This run uses the IHP SG13G2 PDK with a modified .lib file. The gates' delay, capacitance and power values were changed, so the results differ from those of the original IHP SG13G2. The other PDK files (.lef, .gds, wire RC) are unchanged.

--- src/rtl/vga_pkg.sv ---
// Shared VGA timing constants, colours and types for the image layer.
package vga_pkg;

  // 640x480 @ 60 Hz timing
  localparam int unsigned H_ACTIVE = 640;
  localparam int unsigned H_FRONT  = 16;
  localparam int unsigned H_SYNC   = 96;
  localparam int unsigned H_BACK   = 48;
  localparam int unsigned H_TOTAL  = H_ACTIVE + H_FRONT + H_SYNC + H_BACK;
  localparam int unsigned V_ACTIVE = 480;
  localparam int unsigned V_FRONT  = 10;
  localparam int unsigned V_SYNC   = 2;
  localparam int unsigned V_BACK   = 33;
  localparam int unsigned V_TOTAL  = V_ACTIVE + V_FRONT + V_SYNC + V_BACK;

  typedef logic [2:0] rgb3_t;

  localparam rgb3_t BLACK = 3'b000;
  localparam rgb3_t WHITE = 3'b111;
  localparam rgb3_t GREEN = 3'b010;

  // Display-bank swap FSM states
  typedef enum logic [0:0] {StIdle, StSwap} swap_state_e;

  function automatic logic is_pow2(int unsigned v);
    return (v != 0) && ((v & (v - 1)) == 0);
  endfunction

endpackage

--- src/rtl/vga_image_renderer_if.sv ---
// Beam, RAM and video-output bundle between the timing/RAM side and the image layer.
interface vga_image_renderer_if #(
  parameter int unsigned ADDR_W = 12,
  parameter int unsigned PIX_W  = 1
);
  import vga_pkg::*;

  logic [9:0]        counter_x;
  logic [9:0]        counter_y;
  logic              in_display_area;
  logic              hsync_in;
  logic              vsync_in;
  logic              img_enable;
  logic              invert;
  logic              swap_req;
  logic [PIX_W-1:0]  ram_q;
  logic [ADDR_W:0]   rdaddress;
  logic              wr_bank;
  logic              swap_ack;
  rgb3_t             pixel;
  logic              hsync_out;
  logic              vsync_out;

  modport master (
    output counter_x, counter_y, in_display_area, hsync_in, vsync_in,
    output img_enable, invert, swap_req, ram_q,
    input  rdaddress, wr_bank, swap_ack, pixel, hsync_out, vsync_out
  );

  modport slave (
    input  counter_x, counter_y, in_display_area, hsync_in, vsync_in,
    input  img_enable, invert, swap_req, ram_q,
    output rdaddress, wr_bank, swap_ack, pixel, hsync_out, vsync_out
  );
endinterface

--- src/rtl/vga_delay_line.sv ---
// Fixed-depth shift register with synchronous reset to a programmable value.
module vga_delay_line #(
  parameter int unsigned       Width    = 1,
  parameter int unsigned       Depth    = 1,
  parameter logic [Width-1:0]  ResetVal = '0
) (
  input  logic             clk,
  input  logic             reset,
  input  logic [Width-1:0] d_i,
  output logic [Width-1:0] q_o
);
  import vga_pkg::*;

  if (Depth < 1) begin : g_bad_depth
    $error("vga_delay_line: Depth must be at least 1");
  end

  logic [Width-1:0] stage_q [Depth];

  // Shift every stage by one each cycle; reset loads all stages.
  always_ff @(posedge clk) begin
    if (reset) begin
      for (int i = 0; i < Depth; i++) stage_q[i] <= ResetVal;
    end else begin
      stage_q[0] <= d_i;
      for (int i = 1; i < Depth; i++) stage_q[i] <= stage_q[i-1];
    end
  end

  assign q_o = stage_q[Depth-1];

endmodule

--- src/rtl/vga_image_renderer.sv ---
// Image layer: positions a scaled frame-RAM image on screen, colour-maps it,
// keeps sync aligned with the pixel pipeline and swaps display banks at frame end.
module vga_image_renderer #(
  parameter int unsigned IMG_W      = 64,
  parameter int unsigned IMG_H      = 64,
  parameter int unsigned ADDR_W     = 12,
  parameter int unsigned PIX_W      = 1,
  parameter int unsigned SCALE_LOG2 = 0,
  parameter int unsigned ORIGIN_X   = 0,
  parameter int unsigned ORIGIN_Y   = 0,
  parameter int unsigned RAM_LAT    = 1,
  parameter int unsigned V_ACTIVE   = 480,
  parameter logic [2:0]  BG_COLOR   = 3'b010,
  parameter logic        SYNC_IDLE  = 1'b1
) (
  input logic                  clk,
  input logic                  reset,
  vga_image_renderer_if.slave  bus
);
  import vga_pkg::*;

  localparam int unsigned XW       = $clog2(IMG_W);
  localparam int unsigned YW       = $clog2(IMG_H);
  localparam int unsigned Lat      = RAM_LAT + 2;
  localparam int unsigned ImgWDisp = IMG_W << SCALE_LOG2;
  localparam int unsigned ImgHDisp = IMG_H << SCALE_LOG2;

  if (PIX_W != 1 && PIX_W != 3) begin : g_bad_pix_w
    $error("vga_image_renderer: PIX_W must be 1 or 3");
  end
  if (!is_pow2(IMG_W) || !is_pow2(IMG_H)) begin : g_bad_dims
    $error("vga_image_renderer: IMG_W and IMG_H must be powers of two");
  end
  if (ADDR_W != XW + YW) begin : g_bad_addr_w
    $error("vga_image_renderer: ADDR_W must equal log2(IMG_W)+log2(IMG_H)");
  end
  if (RAM_LAT < 1 || RAM_LAT > 3) begin : g_bad_ram_lat
    $error("vga_image_renderer: RAM_LAT must be 1..3");
  end

  // Region test and address
  logic [10:0]   dx, dy;        // MSB set means beam is left of / above the origin
  logic          in_img;
  logic [XW-1:0] addr_x;
  logic [YW-1:0] addr_y;

  // Position-derived image coordinates; scaling is just a right shift.
  always_comb begin
    dx     = {1'b0, bus.counter_x} - 11'(ORIGIN_X);
    dy     = {1'b0, bus.counter_y} - 11'(ORIGIN_Y);
    in_img = !dx[10] && (32'(dx[9:0]) < ImgWDisp) &&
             !dy[10] && (32'(dy[9:0]) < ImgHDisp) && bus.in_display_area;
    addr_x = XW'(dx[9:0] >> SCALE_LOG2);
    addr_y = YW'(dy[9:0] >> SCALE_LOG2);
  end

  // Bank swap
  swap_state_e state_q;
  logic        bank_q;
  logic        swap_ack_q;
  logic        frame_end;

  assign frame_end = (bus.counter_x == 10'd0) && (bus.counter_y == 10'(V_ACTIVE));

  // Toggle the display bank once per request, only at the frame boundary.
  always_ff @(posedge clk) begin
    if (reset) begin
      state_q    <= StIdle;
      bank_q     <= 1'b0;
      swap_ack_q <= 1'b0;
    end else begin
      swap_ack_q <= 1'b0;
      unique case (state_q)
        StIdle: begin
          if (frame_end && bus.swap_req) begin
            bank_q     <= ~bank_q;
            swap_ack_q <= 1'b1;
            state_q    <= StSwap;
          end
        end
        StSwap: begin
          if (!bus.swap_req) state_q <= StIdle;
        end
        default: state_q <= StIdle;
      endcase
    end
  end

  // Stage A: RAM address plus the per-pixel flags
  logic [ADDR_W:0] rdaddr_q;
  logic [3:0]      a_flags_q;  // {in_img, in_display_area, img_enable, invert}

  // Register the read address and flags together so they stay paired.
  always_ff @(posedge clk) begin
    if (reset) begin
      rdaddr_q  <= '0;
      a_flags_q <= '0;
    end else begin
      rdaddr_q  <= in_img ? {bank_q, addr_y, addr_x} : {bank_q, {ADDR_W{1'b0}}};
      a_flags_q <= {in_img, bus.in_display_area, bus.img_enable, bus.invert};
    end
  end

  // Flags wait out the RAM read latency
  logic [3:0] f_flags;

  vga_delay_line #(
    .Width    (4),
    .Depth    (RAM_LAT),
    .ResetVal (4'b0000)
  ) u_flag_dly (
    .clk   (clk),
    .reset (reset),
    .d_i   (a_flags_q),
    .q_o   (f_flags)
  );

  // Syncs travel the whole pipeline depth so they line up with pixel
  logic [1:0] sync_dly;

  vga_delay_line #(
    .Width    (2),
    .Depth    (Lat),
    .ResetVal ({SYNC_IDLE, SYNC_IDLE})
  ) u_sync_dly (
    .clk   (clk),
    .reset (reset),
    .d_i   ({bus.hsync_in, bus.vsync_in}),
    .q_o   (sync_dly)
  );

  // Colour map
  rgb3_t img_c;

  if (PIX_W == 1) begin : g_mono
    assign img_c = {3{bus.ram_q[0]}};
  end else begin : g_rgb
    assign img_c = rgb3_t'(bus.ram_q);
  end

  rgb3_t pixel_d, pixel_q;

  // Black outside the display, background where the image is absent or disabled.
  always_comb begin
    pixel_d = BLACK;
    if (!f_flags[2]) begin
      pixel_d = BLACK;
    end else if (!f_flags[3] || !f_flags[1]) begin
      pixel_d = BG_COLOR;
    end else begin
      pixel_d = img_c ^ {3{f_flags[0]}};
    end
  end

  // Final output register.
  always_ff @(posedge clk) begin
    if (reset) pixel_q <= BLACK;
    else       pixel_q <= pixel_d;
  end

  assign bus.rdaddress = rdaddr_q;
  assign bus.wr_bank   = ~bank_q;
  assign bus.swap_ack  = swap_ack_q;
  assign bus.pixel     = pixel_q;
  assign bus.hsync_out = sync_dly[1];
  assign bus.vsync_out = sync_dly[0];

endmodule

--- src/flat_wrapper.sv ---
// flat-port wrapper written by rule: the top's interface ports become plain ports
module vga_image_renderer_flat import vga_pkg::*;
#(
  parameter int unsigned IMG_W      = 64,
  parameter int unsigned IMG_H      = 64,
  parameter int unsigned ADDR_W     = 12,
  parameter int unsigned PIX_W      = 1,
  parameter int unsigned SCALE_LOG2 = 0,
  parameter int unsigned ORIGIN_X   = 0,
  parameter int unsigned ORIGIN_Y   = 0,
  parameter int unsigned RAM_LAT    = 1,
  parameter int unsigned V_ACTIVE   = 480,
  parameter logic [2:0]  BG_COLOR   = 3'b010,
  parameter logic        SYNC_IDLE  = 1'b1
)
  (clk, reset, bus_counter_x, bus_counter_y, bus_in_display_area, bus_hsync_in, bus_vsync_in, bus_img_enable, bus_invert, bus_swap_req, bus_ram_q, bus_rdaddress, bus_wr_bank, bus_swap_ack, bus_pixel, bus_hsync_out, bus_vsync_out);
  vga_image_renderer_if #(.ADDR_W(ADDR_W), .PIX_W(PIX_W)) bus_i ();
  input logic clk;
  input logic reset;
  input wire logic [$bits(bus_i.counter_x)-1:0] bus_counter_x;
  input wire logic [$bits(bus_i.counter_y)-1:0] bus_counter_y;
  input wire logic [$bits(bus_i.in_display_area)-1:0] bus_in_display_area;
  input wire logic [$bits(bus_i.hsync_in)-1:0] bus_hsync_in;
  input wire logic [$bits(bus_i.vsync_in)-1:0] bus_vsync_in;
  input wire logic [$bits(bus_i.img_enable)-1:0] bus_img_enable;
  input wire logic [$bits(bus_i.invert)-1:0] bus_invert;
  input wire logic [$bits(bus_i.swap_req)-1:0] bus_swap_req;
  input wire logic [$bits(bus_i.ram_q)-1:0] bus_ram_q;
  output wire logic [$bits(bus_i.rdaddress)-1:0] bus_rdaddress;
  output wire logic [$bits(bus_i.wr_bank)-1:0] bus_wr_bank;
  output wire logic [$bits(bus_i.swap_ack)-1:0] bus_swap_ack;
  output wire logic [$bits(bus_i.pixel)-1:0] bus_pixel;
  output wire logic [$bits(bus_i.hsync_out)-1:0] bus_hsync_out;
  output wire logic [$bits(bus_i.vsync_out)-1:0] bus_vsync_out;
  assign bus_i.counter_x = bus_counter_x;
  assign bus_i.counter_y = bus_counter_y;
  assign bus_i.in_display_area = bus_in_display_area;
  assign bus_i.hsync_in = bus_hsync_in;
  assign bus_i.vsync_in = bus_vsync_in;
  assign bus_i.img_enable = bus_img_enable;
  assign bus_i.invert = bus_invert;
  assign bus_i.swap_req = bus_swap_req;
  assign bus_i.ram_q = bus_ram_q;
  assign bus_rdaddress = bus_i.rdaddress;
  assign bus_wr_bank = bus_i.wr_bank;
  assign bus_swap_ack = bus_i.swap_ack;
  assign bus_pixel = bus_i.pixel;
  assign bus_hsync_out = bus_i.hsync_out;
  assign bus_vsync_out = bus_i.vsync_out;
  vga_image_renderer #(.IMG_W(IMG_W), .IMG_H(IMG_H), .ADDR_W(ADDR_W), .PIX_W(PIX_W), .SCALE_LOG2(SCALE_LOG2), .ORIGIN_X(ORIGIN_X), .ORIGIN_Y(ORIGIN_Y), .RAM_LAT(RAM_LAT), .V_ACTIVE(V_ACTIVE), .BG_COLOR(BG_COLOR), .SYNC_IDLE(SYNC_IDLE)) u_core (.clk(clk), .reset(reset), .bus(bus_i));
endmodule
--- config.mk ---
export PLATFORM = ihp-sg13g2
export DESIGN_NAME = vga_image_renderer_flat
export DESIGN_NICKNAME = d
export VERILOG_FILES = /design/src/rtl/vga_pkg.sv /design/src/rtl/vga_image_renderer_if.sv /design/src/rtl/vga_delay_line.sv /design/src/rtl/vga_image_renderer.sv /design/src/flat_wrapper.sv
export SDC_FILE = /design/constraint.sdc
export NUM_CORES = 1
export LEC_CHECK = 0
export ABC_AREA = 0
export BUFFER_PORTS_ARGS = -buffer_cell sg13g2_buf_2
export CAP_MARGIN = 20
export CORE_MARGIN = 20
export CORE_UTILIZATION = 48
export CTS_CLUSTER_SIZE = 7
export DETAILED_ROUTE_END_ITERATION = 10
export GPL_TIMING_DRIVEN = 0
export LIB_FILES = /design/modified/sg13g2_stdcell_typ_1p20V_25C.lib
export PLACE_DENSITY = 0.88
export RECOVER_POWER = 50
export SKIP_LAST_GASP = 1
export SLEW_MARGIN = 20
export SYNTH_ARGS = -nofsm -noshare
export SYNTH_HDL_FRONTEND = slang
export SYNTH_SLANG_ARGS = --single-unit
--- constraint.sdc ---
create_clock -name clk -period 1.82 [get_ports clk]
set_input_delay 0.364 -clock clk [delete_from_list [all_inputs] [get_ports clk]]
set_output_delay 0.364 -clock clk [all_outputs]
set_load 0.01 [all_outputs]
--- ihp-sg13g2_excerpts/config.mk ---
# Excerpt of ihp-sg13g2/config.mk
# The design's config.mk overrides what is set with ?=.
export DONT_USE_CELLS += \
sg13g2_lgcp_1 \
sg13g2_sighold \
sg13g2_slgcp_1 \
sg13g2_dfrbp_2
export IO_PLACER_V ?= Metal2
export IO_PLACER_H ?= Metal3
export CORE_MARGIN ?= 17.5
export PLACE_DENSITY ?= 0.65
export MIN_ROUTING_LAYER    ?= Metal2
export MAX_ROUTING_LAYER    ?= Metal5
--- ihp-sg13g2_excerpts/tech.lef ---
# Excerpt of ihp-sg13g2/lef/sg13g2_tech.lef
LAYER Metal2
  TYPE ROUTING ;
  DIRECTION VERTICAL ;
  PITCH 0.48 ;
  WIDTH 0.20 ;
END Metal2
LAYER Metal3
  TYPE ROUTING ;
  DIRECTION HORIZONTAL ;
  PITCH 0.42 ;
  WIDTH 0.20 ;
END Metal3
LAYER Metal4
  TYPE ROUTING ;
  DIRECTION VERTICAL ;
  PITCH 0.48 ;
  WIDTH 0.20 ;
END Metal4
LAYER Metal5
  TYPE ROUTING ;
  DIRECTION HORIZONTAL ;
  PITCH 0.42 ;
  WIDTH 0.20 ;
END Metal5
# Excerpt of ihp-sg13g2/lef/sg13g2_stdcell.lef
SITE CoreSite
  CLASS CORE ;
  SIZE 0.48 BY 3.78 ;
END CoreSite
--- ihp-sg13g2_excerpts/setRC.tcl ---
# Excerpt of ihp-sg13g2/setRC.tcl
# kohm/um and pF/um, for estimates until the routed wires are extracted.
set_layer_rc -layer Metal2 -resistance 2.53519E-03 -capacitance 1.69121E-04
set_layer_rc -layer Metal3 -resistance 1.54329E-03 -capacitance 1.82832E-04
set_layer_rc -layer Metal4 -resistance 6.31424E-04 -capacitance 1.66454E-04
set_layer_rc -layer Metal5 -resistance 6.84051E-04 -capacitance 8.57431E-05
set_wire_rc -signal -resistance 2.07259E-03 -capacitance 1.73072E-04
set_wire_rc -clock -resistance 2.48603E-03 -capacitance 1.44812E-04
--- ihp-sg13g2_excerpts/modified/cells.lib ---
/* modified .lib: these are not the original PDK's values */
/* Excerpt of the modified library that the flow read. It holds, for a selection of cell families,
   the type with the most total area after synthesis. Some cells of the worst setup path after
   synthesis are included. Delay tables are given for some arcs of that path, cut to the rows and
   columns near its slews and loads. Further tables are examples, with their first few index points
   only. Other cells, attributes and tables are omitted. */
/* /design/modified/sg13g2_stdcell_typ_1p20V_25C.lib (modified) */
library (sg13g2_stdcell_typ_1p20V_25C) {
  delay_model : table_lookup;
  capacitive_load_unit (1,pf);
  leakage_power_unit : "1pW";
  time_unit : "1ns";
  voltage_unit : "1V";
  input_threshold_pct_fall : 50;
  input_threshold_pct_rise : 50;
  nom_voltage : 1.2;
  output_threshold_pct_fall : 50;
  output_threshold_pct_rise : 50;
  slew_lower_threshold_pct_fall : 20;
  slew_lower_threshold_pct_rise : 20;
  slew_upper_threshold_pct_fall : 80;
  slew_upper_threshold_pct_rise : 80;
  power_lut_template (POWER_7x7ds1) {
    variable_1 : input_transition_time;
    variable_2 : total_output_net_capacitance;
  }
  lu_table_template (TIMING_DELAY_7x7ds1) {
    variable_1 : input_net_transition;
    variable_2 : total_output_net_capacitance;
  }
  power_lut_template (passive_POWER_7x1ds1) {
    variable_1 : input_transition_time;
  }
  cell (sg13g2_a21oi_1) {
    area : 9.072;
    cell_leakage_power : 105.319;
    pin (Y) {
      direction : "output";
      function : "!((A1*A2)+B1)";
      timing () {
        related_pin : "A1";
        timing_sense : negative_unate;
        timing_type : combinational;
        cell_rise (TIMING_DELAY_7x7ds1) {
          index_1 ("0.0186, 0.0966, 0.174");
          index_2 ("0.001, 0.0234, 0.039");
          values ( \
            "0.050663, 0.192999, 0.290235", \
            "0.0784596, 0.228055, 0.325749", \
            "0.0936755, 0.257528, 0.356465" \
          );
        }
      }
    }
    pin (A1) {
      direction : "input";
      capacitance : 0.00301392;
      rise_capacitance : 0.00298592;
      fall_capacitance : 0.00304192;
    }
    pin (A2) {
      direction : "input";
      capacitance : 0.00304949;
      rise_capacitance : 0.00309582;
      fall_capacitance : 0.00300316;
    }
    pin (B1) {
      direction : "input";
      capacitance : 0.00287829;
      rise_capacitance : 0.0029488;
      fall_capacitance : 0.00280779;
    }
  }
  cell (sg13g2_and2_1) {
    area : 9.072;
    cell_leakage_power : 83.9421;
    pin (X) {
      direction : "output";
      function : "(A*B)";
      timing () {
        related_pin : "A";
        timing_sense : positive_unate;
        timing_type : combinational;
        cell_rise (TIMING_DELAY_7x7ds1) {
          index_1 ("0.0186, 0.0966, 0.174");
          index_2 ("0.001, 0.0234, 0.039");
          values ( \
            "0.101435, 0.206675, 0.273541", \
            "0.150685, 0.257415, 0.324164", \
            "0.183005, 0.290998, 0.358093" \
          );
        }
      }
      internal_power () {
        related_pin : "B";
        rise_power (POWER_7x7ds1) {
          index_1 ("0.0186, 0.0966");
          index_2 ("0.001, 0.0234, 0.039");
          values ( \
            "0.00468831, 0.00492977, 0.00493118", \
            "0.00454039, 0.00475655, 0.00481435" \
          );
        }
      }
    }
    pin (A) {
      direction : "input";
      capacitance : 0.00294937;
      rise_capacitance : 0.00295147;
      fall_capacitance : 0.00294726;
    }
    pin (B) {
      direction : "input";
      capacitance : 0.0029419;
      rise_capacitance : 0.00300382;
      fall_capacitance : 0.00287998;
    }
  }
  cell (sg13g2_buf_2) {
    area : 9.072;
    cell_leakage_power : 108.927;
    pin (X) {
      direction : "output";
      function : "A";
      timing () {
        related_pin : "A";
        timing_sense : positive_unate;
        timing_type : combinational;
        cell_rise (TIMING_DELAY_7x7ds1) {
          index_1 ("0.0186, 0.0966");
          index_2 ("0.001, 0.0468");
          values ( \
            "0.0577503, 0.129988", \
            "0.0963137, 0.169665" \
          );
        }
      }
    }
    pin (A) {
      direction : "input";
      capacitance : 0.00204302;
      rise_capacitance : 0.00207714;
      fall_capacitance : 0.00200891;
    }
  }
  cell (sg13g2_dfrbpq_1) {
    area : 48.9888;
    cell_leakage_power : 331.835;
    pin (Q) {
      direction : "output";
      function : "IQ";
      timing () {
        related_pin : "CLK";
        timing_sense : non_unate;
        timing_type : rising_edge;
        cell_rise (TIMING_DELAY_7x7ds1) {
          index_1 ("0.0186, 0.0966");
          index_2 ("0.001, 0.0234, 0.039");
          values ( \
            "0.275109, 0.389939, 0.466175", \
            "0.341234, 0.457076, 0.533516" \
          );
        }
      }
    }
    pin (CLK) {
      direction : "input";
      capacitance : 0.00235423;
      rise_capacitance : 0.00252395;
      fall_capacitance : 0.00215622;
      internal_power () {
        rise_power (passive_POWER_7x1ds1) {
          index_1 ("0.0186, 0.0966, 0.174");
          values ( \
            "0.00883744, 0.0085284, 0.00854952" \
          );
        }
      }
    }
    pin (D) {
      direction : "input";
      capacitance : 0.00120668;
      rise_capacitance : 0.0011981;
      fall_capacitance : 0.00121526;
    }
    pin (RESET_B) {
      direction : "input";
      capacitance : 0.00432366;
      rise_capacitance : 0.0043321;
      fall_capacitance : 0.00431662;
    }
    ff (IQ,IQN) {
      clear : "RESET_B'";
      clocked_on : "CLK";
      next_state : "D";
    }
  }
  cell (sg13g2_inv_1) {
    area : 5.4432;
    cell_leakage_power : 28.9815;
    pin (Y) {
      direction : "output";
      function : "!(A)";
      timing () {
        related_pin : "A";
        timing_sense : negative_unate;
        timing_type : combinational;
        cell_rise (TIMING_DELAY_7x7ds1) {
          index_1 ("0.0186, 0.0966");
          index_2 ("0.001, 0.0234, 0.039");
          values ( \
            "0.0228268, 0.0942356, 0.142232", \
            "0.0442151, 0.141391, 0.1913" \
          );
        }
      }
    }
    pin (A) {
      direction : "input";
      capacitance : 0.00266673;
      rise_capacitance : 0.00271486;
      fall_capacitance : 0.00261861;
    }
  }
  cell (sg13g2_mux2_1) {
    area : 18.144;
    cell_leakage_power : 204.461;
    pin (X) {
      direction : "output";
      function : "(!S*A0)+(S*A1)";
      timing () {
        related_pin : "A0";
        timing_sense : positive_unate;
        timing_type : combinational;
        cell_rise (TIMING_DELAY_7x7ds1) {
          index_1 ("0.0186, 0.0966, 0.174");
          index_2 ("0.001, 0.0234");
          values ( \
            "0.0917597, 0.173782", \
            "0.133007, 0.215416", \
            "0.161076, 0.244522" \
          );
        }
      }
    }
    pin (A0) {
      direction : "input";
      capacitance : 0.00280836;
      rise_capacitance : 0.00285124;
      fall_capacitance : 0.00276546;
    }
    pin (A1) {
      direction : "input";
      capacitance : 0.00291346;
      rise_capacitance : 0.00295617;
      fall_capacitance : 0.00287074;
    }
    pin (S) {
      direction : "input";
      capacitance : 0.00510081;
      rise_capacitance : 0.00514756;
      fall_capacitance : 0.00505407;
    }
  }
  cell (sg13g2_nand2_1) {
    area : 7.2576;
    cell_leakage_power : 70.6837;
    pin (Y) {
      direction : "output";
      function : "!(A*B)";
    }
    pin (A) {
      direction : "input";
      capacitance : 0.00291479;
      rise_capacitance : 0.00295692;
      fall_capacitance : 0.00287266;
    }
    pin (B) {
      direction : "input";
      capacitance : 0.0030079;
      rise_capacitance : 0.00312699;
      fall_capacitance : 0.0028888;
    }
  }
  cell (sg13g2_nand4_1) {
    area : 10.8864;
    pin (Y) {
      direction : "output";
      function : "!(A*B*C*D)";
      timing () {
        related_pin : "D";
        timing_sense : negative_unate;
        timing_type : combinational;
        cell_fall (TIMING_DELAY_7x7ds1) {
          index_1 ("0.0966, 0.174, 0.3294");
          index_2 ("0.001, 0.0234");
          values ( \
            "0.192565, 0.513273", \
            "0.223905, 0.554782", \
            "0.269907, 0.626607" \
          );
        }
      }
    }
    pin (A) {
      direction : "input";
      capacitance : 0.00289974;
      rise_capacitance : 0.00293149;
      fall_capacitance : 0.00286798;
    }
    pin (B) {
      direction : "input";
      capacitance : 0.00304044;
      rise_capacitance : 0.00313805;
      fall_capacitance : 0.00294283;
    }
    pin (C) {
      direction : "input";
      capacitance : 0.00305936;
      rise_capacitance : 0.0031698;
      fall_capacitance : 0.00294892;
    }
    pin (D) {
      direction : "input";
      capacitance : 0.00302933;
      rise_capacitance : 0.00315248;
      fall_capacitance : 0.00290619;
    }
  }
  cell (sg13g2_nor2b_1) {
    area : 9.072;
    cell_leakage_power : 57.3135;
    pin (Y) {
      direction : "output";
      function : "!(A+!B_N)";
      timing () {
        related_pin : "B_N";
        timing_sense : positive_unate;
        timing_type : combinational;
        cell_rise (TIMING_DELAY_7x7ds1) {
          index_1 ("0.174, 0.3294, 0.6408");
          index_2 ("0.001, 0.0234");
          values ( \
            "0.201913, 0.411374", \
            "0.250679, 0.461407", \
            "0.317488, 0.533176" \
          );
        }
      }
      internal_power () {
        related_pin : "B_N";
        rise_power (POWER_7x7ds1) {
          index_1 ("0.0186, 0.0966, 0.174");
          index_2 ("0.001, 0.0234");
          values ( \
            "0.00357999, 0.00371722", \
            "0.00349824, 0.0036739", \
            "0.00347088, 0.00363222" \
          );
        }
      }
    }
    pin (A) {
      direction : "input";
      capacitance : 0.00324506;
      rise_capacitance : 0.00332709;
      fall_capacitance : 0.00316303;
    }
    pin (B_N) {
      direction : "input";
      capacitance : 0.00251518;
      rise_capacitance : 0.0025487;
      fall_capacitance : 0.00248167;
    }
  }
  cell (sg13g2_nor4_1) {
    area : 10.8864;
    pin (Y) {
      direction : "output";
      function : "!(A+B+C+D)";
      timing () {
        related_pin : "A";
        timing_sense : negative_unate;
        timing_type : combinational;
        cell_rise (TIMING_DELAY_7x7ds1) {
          index_1 ("0.0966, 0.174, 0.3294");
          index_2 ("0.001, 0.0234");
          values ( \
            "0.224446, 0.64979", \
            "0.251239, 0.680491", \
            "0.287822, 0.734831" \
          );
        }
      }
    }
    pin (A) {
      direction : "input";
      capacitance : 0.00331529;
      rise_capacitance : 0.00327716;
      fall_capacitance : 0.00335341;
    }
    pin (B) {
      direction : "input";
      capacitance : 0.00333333;
      rise_capacitance : 0.0033232;
      fall_capacitance : 0.00334345;
    }
    pin (C) {
      direction : "input";
      capacitance : 0.00329929;
      rise_capacitance : 0.00331465;
      fall_capacitance : 0.00328391;
    }
    pin (D) {
      direction : "input";
      capacitance : 0.00314417;
      rise_capacitance : 0.00324615;
      fall_capacitance : 0.00304221;
    }
  }
  cell (sg13g2_nor4_2) {
    area : 21.7728;
    pin (Y) {
      direction : "output";
      function : "!(A+B+C+D)";
      timing () {
        related_pin : "A";
        timing_sense : negative_unate;
        timing_type : combinational;
        cell_rise (TIMING_DELAY_7x7ds1) {
          index_1 ("0.0186, 0.0966");
          index_2 ("0.001, 0.0468");
          values ( \
            "0.176814, 0.613921", \
            "0.217289, 0.655271" \
          );
        }
      }
    }
    pin (A) {
      direction : "input";
      capacitance : 0.00639236;
      rise_capacitance : 0.00631851;
      fall_capacitance : 0.00646619;
    }
    pin (B) {
      direction : "input";
      capacitance : 0.00634605;
      rise_capacitance : 0.00632679;
      fall_capacitance : 0.0063653;
    }
    pin (C) {
      direction : "input";
      capacitance : 0.00629599;
      rise_capacitance : 0.00632717;
      fall_capacitance : 0.00626481;
    }
    pin (D) {
      direction : "input";
      capacitance : 0.00614271;
      rise_capacitance : 0.00634773;
      fall_capacitance : 0.00593768;
    }
  }
  cell (sg13g2_or2_1) {
    area : 9.072;
    cell_leakage_power : 64.3412;
    pin (X) {
      direction : "output";
      function : "(A+B)";
      timing () {
        related_pin : "A";
        timing_sense : positive_unate;
        timing_type : combinational;
        cell_rise (TIMING_DELAY_7x7ds1) {
          index_1 ("0.0186, 0.0966, 0.174");
          index_2 ("0.001, 0.0234, 0.039");
          values ( \
            "0.064258, 0.139469, 0.188982", \
            "0.106625, 0.182432, 0.232006", \
            "0.133947, 0.210745, 0.260272" \
          );
        }
      }
    }
    pin (A) {
      direction : "input";
      capacitance : 0.00219719;
      rise_capacitance : 0.00218878;
      fall_capacitance : 0.00220559;
    }
    pin (B) {
      direction : "input";
      capacitance : 0.00204444;
      rise_capacitance : 0.00209057;
      fall_capacitance : 0.00199829;
    }
  }
  cell (sg13g2_tiehi) {
    area : 7.2576;
    cell_leakage_power : 53.4208;
    pin (L_HI) {
      direction : "output";
      function : "1";
    }
  }
  cell (sg13g2_xnor2_1) {
    area : 14.5152;
    cell_leakage_power : 105.174;
    pin (Y) {
      direction : "output";
      function : "!(A^B)";
      timing () {
        related_pin : "A";
        timing_sense : non_unate;
        timing_type : combinational;
        cell_rise (TIMING_DELAY_7x7ds1) {
          index_1 ("0.0186, 0.0966");
          index_2 ("0.001, 0.0234");
          values ( \
            "0.0576599, 0.1976", \
            "0.0868541, 0.231698" \
          );
        }
      }
    }
    pin (A) {
      direction : "input";
      capacitance : 0.00500339;
      rise_capacitance : 0.00503293;
      fall_capacitance : 0.00497385;
    }
    pin (B) {
      direction : "input";
      capacitance : 0.0045286;
      rise_capacitance : 0.00454755;
      fall_capacitance : 0.00450964;
    }
  }
}
# results with the modified .lib
Cells and area after synthesis, for the excerpt's cell types
- instances and area (cell type ; count ; area of all instances (µm²)):
    dfrbpq_1 ; 32 ; 1567.6
    and2_1 ; 12 ; 108.9
    nor2b_1 ; 8 ; 72.6
    or2_1 ; 6 ; 54.4
    nor4_2 ; 2 ; 43.5
    nand2_1 ; 3 ; 21.8
    nor4_1 ; 2 ; 21.8
    a21oi_1 ; 2 ; 18.1
    buf_2 ; 2 ; 18.1
    mux2_1 ; 1 ; 18.1
    xnor2_1 ; 1 ; 14.5
    inv_1 ; 2 ; 10.9
    nand4_1 ; 1 ; 10.9
    tiehi ; 1 ; 7.3
    other types (8) ; 14 ; 130.6
    all cells ; 89 ; 2119.2

Cell delays on the worst setup path before layout
Ideal clock, no wire load.
- path type: in2reg
- arrival at the input port: 0.3640 ns
- arcs (cell type ; arc ; edges ; input slew (ns) ; fanout ; load capacitance (pF) ; arc delay (ns)):
    nor4_2 ; A to Y ; fall to rise ; 0.0000 ; 1 ; 0.0032 ; 0.1877
    nand4_1 ; D to Y ; rise to fall ; 0.1413 ; 2 ; 0.0056 ; 0.2784
    nor4_1 ; A to Y ; fall to rise ; 0.1857 ; 1 ; 0.0026 ; 0.2838
    nor2b_1 ; B_N to Y ; rise to rise ; 0.1890 ; 1 ; 0.0012 ; 0.2085
- data arrival time: 1.3223 ns
- required time: 1.5857 ns
- setup slack: 0.2634 ns

# results with the modified .lib
==> results_dict.tcl <==
set metrics [dict create \
    critPathKind "in -> reg" \
    clkLatencyLatePin_ns 0.21 \
    synth_seq_cells 32 \
    drv_fanout 0 \
    worst-endpoint-arrival_ns 1.65 \
    antenna_cells 0 \
    num_vias 758 \
    hold_depth 2 \
    viasPerCell 4.211 \
    skew_ns 0.004545 \
    relSlewSlack_pct 85.52 \
    grt_max_degree 9 \
    p_per_area_mw_per_mm2 343.1 \
    dpl.hpwl_um 3341 \
    crit_path_end_kind "flop" \
    antenna_found_initial 0 \
    cts_tree "built" \
    die_w_um 106.4 \
    htree_levels 3 \
    outcome "completed" \
    cts_root_buffer "buf_2" \
    synth_cells 89 \
    drive_gt1_share_pct 24.44 \
    clkSinkCount 32 \
    area_delta_synth_final_pct 34.50 \
    worst_pin_slew_ns 0.3632 \
    gp_congestion 0.5758 \
    syn_area_sq_mm 0.002119 \
    cts_made_buffers 9 \
    slew_viol_final 0 \
    ys_warn_count 2 \
    wire_per_inst_um 21.84 \
    finalSetupTns_ns 0 \
    syn_area_per_cell_sq_um 23.81 \
    fmax_ghz 0.5939 \
    hold_path.class "in -> reg" \
    finalSetupViolations 0 \
    cts.clk_slew.worst_paths_ns 0.04 \
    first_iter_violations 33 \
    dr.pass1.iters 4 \
    vdd.ir_drop.worst_uv 2588 \
    power_leakage_nw 68.42 \
    layout_commonest_cell "buf_2" \
    start_util_pct 52.90 \
    yosysUniqueCellTypes 22 \
    grt.total_usage_pct 5.242 \
    drc_errors 0 \
    rsz0062_at_grt "no" \
    crit_required_ns 1.79 \
    utilization_pct 71.15 \
    postRouteAntennaNets 0 \
    die_height_um 106.4 \
    nets 211 \
    fin_crit_ns 1.684 \
    power.total_mw 0.9781 \
    cts_resized 0 \
    layout.cells.non_filler 180 \
    final_cell_mix "buf_2 (41), dfrbpq_1 (32), tiehi (32), buf_1 (23), and2_1 (12)" \
    startpoint_type "input port" \
    numPortBuffers 47 \
    taps 0 \
    clock_path_buffers 2 \
    fin_hold_ws_ns 0.3765 \
    wl_um 3932 \
    fp-row-count 16 \
    cp_max_fo 2 \
    yosysSeqAreaShare_pct 73.97 \
    io_pins 49 \
    placedCellCount 170 \
    grt_pass1_wl_um 5904 \
    die-area_sq_mm 0.01133 \
    maxCapViolCount 0 \
    grt_pass1_vias 854 \
    finalCritPeriodShare_pct 92.51 \
    hold_viol 0 \
    grt-ovfl-total 0 \
    core_sq_mm 0.004006 \
    rr_worst_depth 3 \
]
-- layer usage --
layer   global-route usage, %  up-vias  wire (um)
Metal5                      0        -          0
Metal4                      0        0         43
Metal3                  6.981       11       1370
Metal2                  15.06      284       2518
Metal1                      -      463          -
-- stage by stage --
step	setup WS [ns]	cell area [sq um]
floorplan	0.2634	2344
global placement	-0.05761	2771
detailed placement	-0.1155	2792
CTS	0.1036	2874
global route	0.01699	2850
finish	0.1363	2850
-- logic make-up after synthesis --
group	Yosys count	synth area share, %
mux	1	0.8562
buf+inv	6	2.055
simple gates	46	21.23
other cells	1	0.3425
xor+xnor	1	0.6849
compound gates	2	0.8562
flops	32	73.97
-- cells in the mapped netlist (all sizes together) --
| library cell | n | area [sq um] |
|---|---|---|
| nand3b | 1 | 12.70 |
| nor4 | 4 | 65.32 |
| or2 | 6 | 54.43 |
| tiehi | 1 | 7.258 |
| nor2b | 8 | 72.58 |
| buf | 4 | 32.66 |
| a21oi | 2 | 18.14 |
| dfrbpq | 32 | 1568 |
| nand4 | 1 | 10.89 |
| and2 | 12 | 108.9 |
| nand3 | 1 | 9.072 |
| nand2 | 3 | 21.77 |
| nor3 | 3 | 27.22 |
| nor2 | 4 | 29.03 |
| xnor2 | 1 | 14.52 |
| or4 | 1 | 14.52 |
| inv | 2 | 10.89 |
| mux2 | 1 | 18.14 |
| nand2b | 2 | 23.59 |
-- sequential cells by signal (all words and copies together) (netlist names) --
name	count
u_core.a_flags_q	4
u_core.bank_q	1
u_core.bus.pixel	2
u_core.bus.rdaddress	13
u_core.bus.swap_ack	1
u_core.state_q	1
u_core.u_flag_dly.stage_q	4
u_core.u_sync_dly.stage_q	6
-- cell type report --
class	count	area (sq um)
Sequential cell	32	1568
Fill cell	196	1156
Multi-Input combinational cell	50	500.8
Timing Repair Buffer	51	424.6
Tie cell	32	232.2
Clock buffer	9	81.65
Buffer	4	32.66
Inverter	2	10.89
-- final timing paths --
check                           slack (ns)                         endpoint                             from
worst max-delay path                  0.14              u_core.bus.swap_ack                 bus_counter_x[4]
worst min-delay path                  0.38          u_core.bus.rdaddress[3]                 bus_counter_x[3]
worst max register to register        0.51              u_core.bus.swap_ack                   u_core.state_q
worst min register to register        0.46  u_core.u_sync_dly.stage_q[0][5]  u_core.u_sync_dly.stage_q[0][3]
-- repair_timing --
| action | CTS | global route |
|---|---|---|
| hold buffers | 0 | 0 |
| setup buffers | 0 | 1 |
| endpoints found under the setup margin | 0 | 1 |
-- critical path: stages --
cell	delay [ns]
buf_2	0.06
nor4_1	0.37
nand3_1	0.24
buf_1	0.13
nor4_1	0.25
nor2b_1	0.23
-- power by group --
group	total, mW	switching [mW]	internal (mW)
sequential	0.759	0.00175	0.757
combinational	0.0408	0.0244	0.0165
clock	0.178	0.118	0.0598
total	0.978	0.144	0.834
Power figures use the tool's default switching activity.
